$ cat config.mk
export PLATFORM = ihp-sg13g2
export DESIGN_NAME = byte_queue
export DESIGN_NICKNAME = d
export VERILOG_FILES = /design/src/rtl/byte_queue_pkg.sv /design/src/rtl/byte_queue_mem.sv /design/src/rtl/byte_queue.sv
export SDC_FILE = /design/constraint.sdc
export NUM_CORES = 1
export LEC_CHECK = 0
export BUFFER_PORTS_ARGS = -buffer_cell sg13g2_buf_2
export CAP_MARGIN = 20
export CORE_MARGIN = 24
export CORE_UTILIZATION = 35
export DETAILED_ROUTE_END_ITERATION = 7
export SYNTH_ARGS = -nofsm -noshare
export SYNTH_HDL_FRONTEND = slang
export SYNTH_SLANG_ARGS = --single-unit
$ cat constraint.sdc
create_clock -name clk_100mhz -period 2.9 [get_ports clk_100mhz]
set_input_delay 0.58 -clock clk_100mhz [delete_from_list [all_inputs] [get_ports clk_100mhz]]
set_output_delay 0.58 -clock clk_100mhz [all_outputs]
set_load 0.1 [all_outputs]
$ cat src/rtl/byte_queue_pkg.sv
// Shared types and default sizing for the byte_queue FIFO stage.
package byte_queue_pkg;

  localparam int unsigned DEPTH_DEF  = 8;
  localparam int unsigned DATA_W_DEF = 8;

  typedef enum logic [1:0] {
    IDLE     = 2'd0,
    ACK      = 2'd1,
    WAIT_LOW = 2'd2
  } q_state_t;

endpackage

$ cat src/rtl/byte_queue_mem.sv
// DEPTH x DATA_W register array: one synchronous write port and one asynchronous read port, no reset.
module byte_queue_mem
  import byte_queue_pkg::*;
#(
  parameter int unsigned DEPTH  = DEPTH_DEF,
  parameter int unsigned DATA_W = DATA_W_DEF,
  localparam int unsigned PTR_W = $clog2(DEPTH)
) (
  input  logic              clk,
  input  logic              wr_en,
  input  logic [PTR_W-1:0]  wr_addr,
  input  logic [DATA_W-1:0] wr_data,
  input  logic [PTR_W-1:0]  rd_addr,
  output logic [DATA_W-1:0] rd_data_c
);

  logic [DATA_W-1:0] mem [DEPTH];

  always_ff @(posedge clk) begin
    if (wr_en) begin
      mem[wr_addr] <= wr_data;
    end
  end

  assign rd_data_c = mem[rd_addr];

endmodule

$ cat src/rtl/byte_queue.sv
// Circular byte FIFO behind the deserializer: data_ready/ack enqueue FSM, explicit dequeue.
// Optional sticky stall flag overflow_out when BYTE_QUEUE_OVERFLOW_FLAG_EN is defined.
module byte_queue
  import byte_queue_pkg::*;
#(
  parameter int unsigned DEPTH  = DEPTH_DEF,
  parameter int unsigned DATA_W = DATA_W_DEF,
  localparam int unsigned PTR_W = $clog2(DEPTH),
  localparam int unsigned CNT_W = PTR_W + 1
) (
  input  logic              clk_100mhz,
  input  logic              reset,
  input  logic [DATA_W-1:0] data_in,
  input  logic              enqueue_in,
  output logic              ack_out,
  input  logic              dequeue_in,
  output logic [DATA_W-1:0] data_out,
  output logic              data_valid_out,
  output logic [CNT_W-1:0]  len_out,
  output logic              empty_out,
`ifdef BYTE_QUEUE_OVERFLOW_FLAG_EN
  output logic              full_out,
  output logic              overflow_out
`else
  output logic              full_out
`endif
);

  q_state_t          state;
  logic [PTR_W-1:0]  wr_ptr;
  logic [PTR_W-1:0]  rd_ptr;
  logic [CNT_W-1:0]  count;
  logic [DATA_W-1:0] rd_data_c;
  logic              wr_en_c;
  logic              rd_en_c;

  assign len_out   = count;
  assign empty_out = (count == '0);
  assign full_out  = (count == CNT_W'(DEPTH));

  // Both decisions use the pre-edge count: no bypass when empty, no accept when full.
  assign wr_en_c = (state == IDLE) && enqueue_in && !full_out;
  assign rd_en_c = dequeue_in && !empty_out;

  byte_queue_mem #(
    .DEPTH  (DEPTH),
    .DATA_W (DATA_W)
  ) u_mem (
    .clk       (clk_100mhz),
    .wr_en     (wr_en_c),
    .wr_addr   (wr_ptr),
    .wr_data   (data_in),
    .rd_addr   (rd_ptr),
    .rd_data_c (rd_data_c)
  );

  // Enqueue handshake FSM; WAIT_LOW keeps a lingering data_ready from writing twice.
  always_ff @(posedge clk_100mhz) begin
    if (!reset) begin
      state   <= IDLE;
      ack_out <= 1'b0;
      wr_ptr  <= '0;
    end else begin
      ack_out <= 1'b0;
      case (state)
        IDLE: begin
          if (wr_en_c) begin
            wr_ptr  <= wr_ptr + PTR_W'(1);
            ack_out <= 1'b1;
            state   <= ACK;
          end
        end
        ACK:      state <= WAIT_LOW;
        WAIT_LOW: if (!enqueue_in) state <= IDLE;
        default:  state <= IDLE;
      endcase
    end
  end

  // Dequeue path and occupancy.
  always_ff @(posedge clk_100mhz) begin
    if (!reset) begin
      rd_ptr         <= '0;
      count          <= '0;
      data_out       <= '0;
      data_valid_out <= 1'b0;
    end else begin
      data_valid_out <= rd_en_c;
      if (rd_en_c) begin
        data_out <= rd_data_c;
        rd_ptr   <= rd_ptr + PTR_W'(1);
      end
      count <= count + CNT_W'(wr_en_c) - CNT_W'(rd_en_c);
    end
  end

`ifdef BYTE_QUEUE_OVERFLOW_FLAG_EN
  // Sticky record that the deserializer was stalled by a full queue.
  always_ff @(posedge clk_100mhz) begin
    if (!reset) begin
      overflow_out <= 1'b0;
    end else if ((state == IDLE) && enqueue_in && full_out) begin
      overflow_out <= 1'b1;
    end
  end
`endif

endmodule

==> results of run 1 <==
## power by group
| part | switching, mW | internal (mW) |
|---|---|---|
| clock network | 0.375 | 0.835 |
| registers | 0.0605 | 1.81 |
| logic | 0.146 | 0.161 |
| total | 0.581 | 2.81 |
## cells in the mapped netlist, drive strengths merged, types with 4 or more instances
cell type | n | share of area (%)
o21ai | 14 | 1.7
nand2 | 6 | 0.65
a21oi | 22 | 2.7
nand4 | 4 | 0.60
and2 | 5 | 0.62
or2 | 5 | 0.65
nor3 | 11 | 1.9
nor4 | 5 | 1.2
inv | 7 | 0.52
nor2 | 9 | 0.94
nor2b | 11 | 1.4
buf | 16 | 2.2
nand3 | 4 | 0.50
mux4 | 16 | 8.3
dfrbpq | 86 | 58
mux2 | 66 | 16
## flip-flops by register name, summed over array words and instances (netlist names)
| register | count |
|---|---|
| state | 2 |
| wr_ptr | 3 |
| data_out | 8 |
| len_out | 4 |
| rd_ptr | 3 |
| data_valid_out | 1 |
| u_mem.mem | 64 |
| ack_out | 1 |
## kinds of logic after synthesis
family | Yosys count | share of synthesized area [%]
other cells | 1 | 0.09935
buf+inv | 23 | 2.683
xor+xnor | 3 | 0.5961
mux | 82 | 24.74
simple gates | 66 | 9.389
flops | 86 | 57.68
compound gates | 38 | 4.818
## worst max path at each step
stage,start,endpoint
2_1_floorplan,len_out[2],empty_out
3_3_place_gp,enqueue_in,u_mem.mem[5][6]
3_5_place_dp,enqueue_in,u_mem.mem[6][6]
4_1_cts,len_out[1],full_out
5_1_grt,len_out[3],full_out
6_report,len_out[1],full_out
## critical path, stage by stage, from the launching register on
cell and delay (ns):
dfrbpq_1 0.24, or2_1 0.17, nor3_2 0.22, buf_2 0.29
## metrics by stage
step           worst slack [ns]  power [mW]  cell area (um2)  hold slack, ns  utilization (%)
2_1_floorplan             1.201       2.113             7922          0.2986                -
3_3_place_gp              1.063       2.188             8125          0.3089            40.34
3_5_place_dp              1.050       2.194             8125          0.3094            40.34
4_1_cts                   1.072       3.412             8929          0.3176            44.33
5_1_grt                   1.014       3.500             8929          0.3278            44.33
6_report                  1.109       3.390             8929          0.3156            44.33
## metal layers
layer,up-vias,track usage (%)
Metal4,0,0.1094
Metal1,1361,-
Metal2,1144,11.32
Metal3,31,7.863
Metal5,-,0
## area by class of cell
type / instances / area share [%]
timing repair buffer: 43 / 4.044
clock buffer: 17 / 8.393
clock inverter: 10 / 0.6096
sequential: 86 / 47.19
multi-input combinational: 189 / 32.35
inverter: 7 / 0.4267
tie: 86 / 6.990
==> results.py, run 1 <==
metrics = {
    "min_path": {
        "hold_end": "u_mem.mem[7][3]",
        "worstHoldPathCells": 1,
        "holdCritPathClass": "flop to flop",
        "worstHoldStart": "u_mem.mem[7][3]",
    },
    "clock_tree": {
        "cts_root_buf": "buf_8",
        "post-cts-setup-buffers": 0,
        "clk_pin_slew_ns": 0.03,
        "clock_path_buffers": 2,
        "post_cts_resized": 0,
        "htree_levels": 4,
        "cts_tree": "done",
        "clk_latency_ns": 0.29,
        "cts_sinks": 86,
        "cts_buffers": 17,
        "postCtsHoldBufs": 0,
    },
    "floorplan": {
        "fp.dieW_um": 192.5,
        "core_um2": 20140,
        "nWellTaps": 0,
        "dieArea_um2": 37040,
        "pin_count": 28,
        "die_y_um": 192.5,
        "initial_core_util_pct": 36.27,
        "core.rowCount": 37,
    },
    "grt": {
        "grt_pass1_wl_um": 19220,
        "overflow": 0,
        "grt_max_degree": 17,
        "grt_usage_pct": 4.732,
        "grt_pass1_vias": 2772,
        "antenna_found_initial": 0,
    },
    "yosys": {
        "netlist_area_um2": 7305,
        "yosys_most_used_dff": "dfrbpq_1",
        "synth.avg_cell_area_um2": 24.43,
        "yosys_register_bits": 86,
        "ys_warn_count": 1,
        "synth.distinct_cells": 32,
        "synth-seq-area-share_pct": 57.68,
        "synthesis.instances": 299,
    },
    "sta": {
        "tightest_slew_ns": 0.5471,
        "min_period_ns": 1.791,
        "fin_skew_ns": 0.005968,
        "tns_ns": 0,
        "slew_headroom_pct": 78.18,
        "grt_setup_unrepaired": "no",
        "setup_violations": 0,
        "max_freq_ghz": 0.5584,
        "drv_fanout": 1,
        "finalHoldViolCount": 0,
        "finalMaxSlewViolations": 0,
        "timing.final.crit_share_pct": 61.76,
    },
    "drt": {
        "routed-wl-metal3_um": 5694,
        "drt_iter0_drc": 76,
        "drc": 0,
        "ant_nets": 0,
        "maxUsedRoutingLayer": "Metal4",
        "vias": 2536,
        "wl_metal2_um": 6449,
        "wl_metal4_um": 160,
        "vias_per_cell": 5.790,
        "wire_per_inst_um": 28.09,
        "wirelength_um": 12300,
        "dr.pass1.iters": 4,
    },
    "setup_path": {
        "reg2regPathDepth": 6,
        "r2r-end": "u_mem.mem[2][6]",
        "r2r_slack_ns": 1.21,
        "cp.required_ns": 2.32,
        "worstSetupPathType": "flop to output pin",
        "start_kind": "flop",
        "r2r-start": "len_out[1]",
        "end_kind": "output pin",
        "critPathArrivalTime_ns": 1.21,
        "crit_fanout": 8,
    },
    "place": {
        "port_buffers": 27,
        "gp_congestion": 0.5111,
        "dpl.hpwl_um": 8954,
        "dpl.cell_count": 411,
    },
    "cells_and_area": {
        "diodes": 0,
        "nets": 442,
        "drive_gt1_share_pct": 12.79,
        "multi_input_area_um2": 2889,
        "regArea_um2": 4213,
        "most-common-layout-cells": "86 x dfrbpq_1, 86 x tiehi, 66 x mux2_1, 27 x buf_2, 22 x a21oi_1",
        "syn_to_final_growth_pct": 22.23,
        "stdcell_count": 438,
        "num-fill-cells": 1149,
    },
    "power": {
        "power_density_nw_per_um2": 379.7,
        "p_leak_nw": 758.2,
        "vdd_drop_max_v": 0.003613,
    },
    "status": {
        "violations": "max-fanout violations",
        "run_status": "finished, violations left",
    },
    "flow_run": {
        "cap_violations": 0,
    },
}
Note: power is estimated with default switching activity, not from simulation.
==> run 2: changes to the inputs <==
- clock period: 2.9 -> 1.75 ns (I/O delays scaled with it)
==> run 2 against run 1 <==
Effect of this change:
- the run still ends with max-fanout violations unresolved
- first-iteration DRC count up 11%
- setup slack worse by 0.91 ns
- clock-buffer cell count unchanged
- global-route usage down 0.056 points
- wire length down 0.91%
- via count up 0.79%
- final area up 0.83%
- largest power group unchanged
- final cell count up 2.1%
- combinational power up 65%
- total power up 65%
- register-to-register slack worse by 0.94 ns
- critical path type unchanged
- non-clock buffer count up 9
- largest cell class unchanged
==> results.py, run 2 (synthesis results as in run 1) <==
metrics = {
    "status": {
        "run_status": "finished, violations left",
        "violations": "max-fanout violations",
    },
    "sta": {
        "grt_setup_unrepaired": "no",
        "min_period_ns": 1.553,
        "slew_headroom_pct": 87.34,
        "setup_violations": 0,
        "fin_skew_ns": 0.009052,
        "hold_ws_ns": 0.2862,
        "max_freq_ghz": 0.6438,
        "finalMaxSlewViolations": 0,
        "drv_fanout": 1,
        "tightest_slew_ns": 0.3175,
        "timing.final.crit_share_pct": 88.76,
        "tns_ns": 0,
        "finalHoldViolCount": 0,
    },
    "setup_path": {
        "reg2regPathDepth": 5,
        "cpPeakStageDelay_ns": 0.29,
        "critPathArrivalTime_ns": 1.20,
        "cp.required_ns": 1.40,
        "cp_cell_sequence": "or2_1, nor3_2, buf_2",
        "worst-path-buf-inv": 1,
        "r2r_slack_ns": 0.27,
        "cpLargestDelayFamily": "simple AND/OR/NAND/NOR gates",
        "cp_slowest_cell": "buf_2",
        "end_kind": "output pin",
        "start_kind": "flop",
        "crit_fanout": 8,
        "r2r-start": "len_out[1]",
        "worstSetupPathType": "flop to output pin",
        "cp.depth": 3,
        "r2r-end": "u_mem.mem[0][4]",
    },
    "power": {
        "pwr-share-comb_pct": 9.0,
        "power_density_nw_per_um2": 622.9,
        "vdd_drop_max_v": 0.01764,
        "swShare_pct": 17.01,
        "p_leak_nw": 752.5,
        "p_clk_share_pct": 35.7,
        "p_switching_uw": 954.0,
        "p_int_mw": 4.654,
        "power_frac_seq_pct": 55.2,
    },
    "min_path": {
        "worstHoldStart": "reset",
        "worstHoldPathCells": 3,
        "hold_end": "data_out[0]",
        "holdCritPathClass": "primary input to flop",
    },
    "drt": {
        "wirelength_um": 12190,
        "wire_per_inst_um": 27.28,
        "vias": 2556,
        "ant_nets": 0,
        "vias_per_cell": 5.718,
        "dr.pass1.iters": 4,
        "drt_iter0_drc": 84,
        "drc": 0,
    },
    "clock_tree": {
        "post_cts_resized": 0,
        "post-cts-setup-buffers": 0,
        "clk_latency_ns": 0.30,
        "clock_path_buffers": 2,
        "cts_buffers": 17,
        "htree_levels": 4,
        "cts_root_buf": "buf_8",
        "postCtsHoldBufs": 0,
        "cts_tree": "done",
        "cts_sinks": 86,
        "clk_pin_slew_ns": 0.03,
    },
    "floorplan": {
        "core_um2": 20140,
        "pin_count": 28,
        "die_y_um": 192.5,
        "initial_core_util_pct": 36.27,
        "dieArea_um2": 37040,
        "core.rowCount": 37,
        "fp.dieW_um": 192.5,
        "nWellTaps": 0,
    },
    "grt": {
        "grt_pass1_vias": 2779,
        "grt_pass1_wl_um": 19030,
        "grt_usage_pct": 4.676,
        "antenna_found_initial": 0,
        "overflow": 0,
        "grt_max_degree": 17,
    },
    "cells_and_area": {
        "largest_reg_flops": 64,
        "syn_to_final_growth_pct": 23.25,
        "drive_gt1_share_pct": 13.65,
        "fin_util_pct": 44.70,
        "most-common-layout-cells": "86 x dfrbpq_1, 86 x tiehi, 66 x mux2_1, 32 x buf_2, 22 x a21oi_1",
        "top_register": "u_mem.mem",
        "nets": 451,
        "diodes": 0,
    },
    "place": {
        "dpl.hpwl_um": 8758,
        "port_buffers": 27,
        "gp_congestion": 0.5164,
    },
    "flow_run": {
        "cap_violations": 0,
    },
}
-- run 2: cell types whose count changed in the layout (fill, tap and decap cells not counted) --
cell / delta
buf_2: +5
buf_1: +4
-- run 2: how the worst max path moves through the flow --
stage	from	to	slack, ns
6_report	len_out[1]	full_out	0.20
5_1_grt	len_out[1]	full_out	0.12
4_1_cts	len_out[1]	full_out	0.18
3_5_place_dp	len_out[1]	u_mem.mem[0][7]	0.29
3_3_place_gp	enqueue_in	u_mem.mem[7][5]	0.33
2_1_floorplan	len_out[2]	u_mem.mem[5][0]	0.16
-- run 2: final cells by class --
| class | count | area, um2 |
|---|---|---|
| fillers | 1151 | 11140 |
| flip-flops and latches | 86 | 4213 |
| multi-input cells | 189 | 2889 |
| clock buffers | 17 | 749.3 |
| tie cells | 86 | 624.2 |
| repair buffers | 52 | 435.5 |
| clock inverters | 10 | 54.43 |
| inverters | 7 | 38.10 |
-- run 2: power groups by stage --
stage / logic [mW] / registers [mW] / clock network [mW]
after floorplan: 0.355 / 3.15 / 0
after global placement: 0.497 / 3.11 / 0
after detailed placement: 0.505 / 3.12 / 0
after CTS: 0.510 / 3.10 / 2.04
after global routing: 0.552 / 3.12 / 2.12
final: 0.508 / 3.10 / 2.00
-- run 2: metrics by stage --
| stage | instances | instance area, um2 | total power [mW] | setup slack (ns) |
|---|---|---|---|---|
| 2_1_floorplan | 384 | 7922 | 3.501 | 0.1609 |
| 3_3_place_gp | 420 | 8199 | 3.610 | 0.3306 |
| 3_5_place_dp | 420 | 8199 | 3.626 | 0.2906 |
| 4_1_cts | 447 | 9003 | 5.652 | 0.1758 |
| 5_1_grt | 447 | 9003 | 5.787 | 0.1154 |
| 6_report | 447 | 9003 | 5.608 | 0.1968 |
-- run 2: worst reg2reg max path, stage by stage (launching register included) --
cell and delay (ns):
dfrbpq_1 0.24, or2_1 0.16, nor3_2 0.21, buf_1 0.20, or4_1 0.32, mux2_1 0.22
-- run 2: routing by layer --
metal / track usage, % / vias up / wire (um)
Metal5: 0 / - / 3
Metal4: 0 / 2 / 305
Metal3: 7.929 / 53 / 5637
Metal2: 11.09 / 1116 / 6245
Metal1: - / 1385 / -
==> run 3: changes to the inputs <==
- clock period: 1.75 -> 1.65 ns (I/O delays scaled with it)
==> run 3 against run 2 <==
Effect of this change:
- the run still ends with max-fanout violations unresolved
- final area grew 0.18%
- final cell count is the same
- first-iteration DRC count rose to 2.6 times the previous value
- wire length shrank 0.11%
- non-clock buffer count unchanged
- global-route usage is essentially flat
- clock-buffer cell count did not move
- clock skew rose by 0.0031 ns
- critical path depth stayed put
- die area unchanged
- register-to-register slack got worse by 0.03 ns
- sequential power is 6% higher
- critical endpoint unchanged
- highest routed layer is now Metal4
==> results.py, run 3 (synthesis results as in run 1) <==
metrics = {
    "drt": {
        "wire_per_inst_um": 27.25,
        "wl_metal4_um": 201,
        "ant_nets": 0,
        "vias": 2566,
        "routed-wl-metal3_um": 5782,
        "wl_metal2_um": 6195,
        "wirelength_um": 12180,
        "vias_per_cell": 5.740,
        "drt_iter0_drc": 219,
        "drc": 0,
        "dr.pass1.iters": 4,
    },
    "place": {
        "port_buffers": 27,
        "dpl.hpwl_um": 8752,
        "pre_cts_slack_ns": 0.2118,
        "placed_area_um2": 8216,
        "gp_congestion": 0.5153,
    },
    "power": {
        "swShare_pct": 16.89,
        "vdd_drop_max_v": 0.008434,
        "pwr-share-comb_pct": 9.1,
        "power_frac_seq_pct": 55.2,
        "p_int_mw": 4.937,
        "p_clk_share_pct": 35.7,
        "p_leak_nw": 752.3,
        "p_switching_mw": 1.003,
        "power_density_nw_per_um2": 658.7,
    },
    "floorplan": {
        "pin_count": 28,
        "dieArea_um2": 37040,
        "core_um2": 20140,
        "nWellTaps": 0,
        "initial_core_util_pct": 36.27,
        "die_y_um": 192.5,
        "fp.dieW_um": 192.5,
        "core.rowCount": 37,
    },
    "clock_tree": {
        "clk_pin_slew_ns": 0.03,
        "post-cts-setup-buffers": 0,
        "cts_tree": "done",
        "htree_levels": 4,
        "postCtsHoldBufs": 0,
        "post_cts_resized": 0,
        "cts_buffers": 17,
        "clock_path_buffers": 2,
        "clk_latency_ns": 0.30,
        "cts_sinks": 86,
        "cts_root_buf": "buf_8",
    },
    "setup_path": {
        "end_kind": "output pin",
        "worst-path-buf-inv": 1,
        "crit_fanout": 8,
        "r2r-start": "len_out[1]",
        "critPathArrivalTime_ns": 1.18,
        "reg2regPathDepth": 5,
        "cp_slowest_cell": "buf_2",
        "cpPeakStageDelay_ns": 0.29,
        "r2r_slack_ns": 0.24,
        "start_kind": "flop",
        "r2r-end": "u_mem.mem[0][4]",
        "cpLargestDelayFamily": "simple AND/OR/NAND/NOR gates",
        "worstSetupPathType": "flop to output pin",
        "cp.required_ns": 1.32,
        "cp_cell_sequence": "or2_1, nor3_2, buf_2",
    },
    "cells_and_area": {
        "drive_gt1_share_pct": 14.32,
        "fin_util_pct": 44.78,
        "syn_to_final_growth_pct": 23.47,
        "nets": 451,
        "most-common-layout-cells": "86 x dfrbpq_1, 86 x tiehi, 66 x mux2_1, 33 x buf_2, 22 x a21oi_1",
        "regArea_um2": 4213,
        "num-fill-cells": 1153,
        "top_register": "u_mem.mem",
        "largest_reg_flops": 64,
        "final_area_um2": 9019,
        "diodes": 0,
        "multi_input_area_um2": 2889,
    },
    "sta": {
        "min_period_ns": 1.511,
        "setup_violations": 0,
        "max_freq_ghz": 0.6616,
        "drv_fanout": 1,
        "grt_setup_unrepaired": "no",
        "timing.final.crit_share_pct": 91.60,
        "tightest_slew_ns": 0.3127,
        "finalWorstSetupSlack_ns": 0.1386,
        "fin_skew_ns": 0.01215,
        "slew_headroom_pct": 87.53,
        "finalMaxSlewViolations": 0,
        "tns_ns": 0,
        "finalHoldViolCount": 0,
    },
    "grt": {
        "antenna_found_initial": 0,
        "grt_usage_pct": 4.663,
        "grt_pass1_wl_um": 18760,
        "overflow": 0,
        "grt_max_degree": 17,
        "grt_pass1_vias": 2725,
    },
    "min_path": {
        "worstHoldPathCells": 3,
        "holdCritPathClass": "primary input to flop",
        "worstHoldStart": "reset",
        "hold_end": "data_out[0]",
    },
    "flow_run": {
        "cap_violations": 0,
    },
    "status": {
        "run_status": "finished, violations left",
        "violations": "max-fanout violations",
    },
}
-- run 3: through the flow --
| stage | power, mW | hold slack (ns) | instances |
|---|---|---|---|
| detailed placement | 3.845 | 0.3100 | 420 |
| finish | 5.941 | 0.2558 | 447 |
| global route | 6.142 | 0.2424 | 447 |
| global placement | 3.832 | 0.3085 | 420 |
| floorplan | 3.713 | 0.2986 | 384 |
| CTS | 5.986 | 0.2538 | 447 |
-- run 3: worst max path at each step --
stage,from,endpoint,slack [ns],depth (start not counted)
2_1_floorplan,len_out[2],u_mem.mem[5][0],0.06,6
3_3_place_gp,enqueue_in,u_mem.mem[7][5],0.25,5
3_5_place_dp,enqueue_in,u_mem.mem[7][3],0.21,5
4_1_cts,len_out[1],full_out,0.11,3
5_1_grt,len_out[1],full_out,0.03,3
6_report,len_out[1],full_out,0.14,3
-- run 3: cell type report --
class / count / share of cell area (%)
multi-input combinational: 189 / 32.03
sequential: 86 / 46.71
clock buffer: 17 / 8.308
timing repair buffer: 52 / 5.009
tie: 86 / 6.920
inverter: 7 / 0.4225
clock inverter: 10 / 0.6035
-- run 3: worst register-to-register path, delay by kind of cell, from the launching register on --
kind                   cells  stage delay, ns
AND/OR/NAND/NOR            3            0.64
flip-flops                 1            0.23
multiplexers               1            0.21
buffers and inverters      1            0.20
-- run 3: metal layers --
layer	global-route usage, %	vias up	part of all wire, %
Metal2	11.24	1136	51
Metal5	0	-	0
Metal1	-	1388	-
Metal3	7.769	42	47
Metal4	0	0	1.7
-- run 3: power groups by stage --
stage	Clock [mW]	Combinational (mW)	Sequential (mW)
global placement	0	0.532	3.30
global route	2.26	0.589	3.30
CTS	2.16	0.545	3.28
finish	2.12	0.543	3.28
detailed placement	0	0.540	3.30
floorplan	0	0.376	3.34
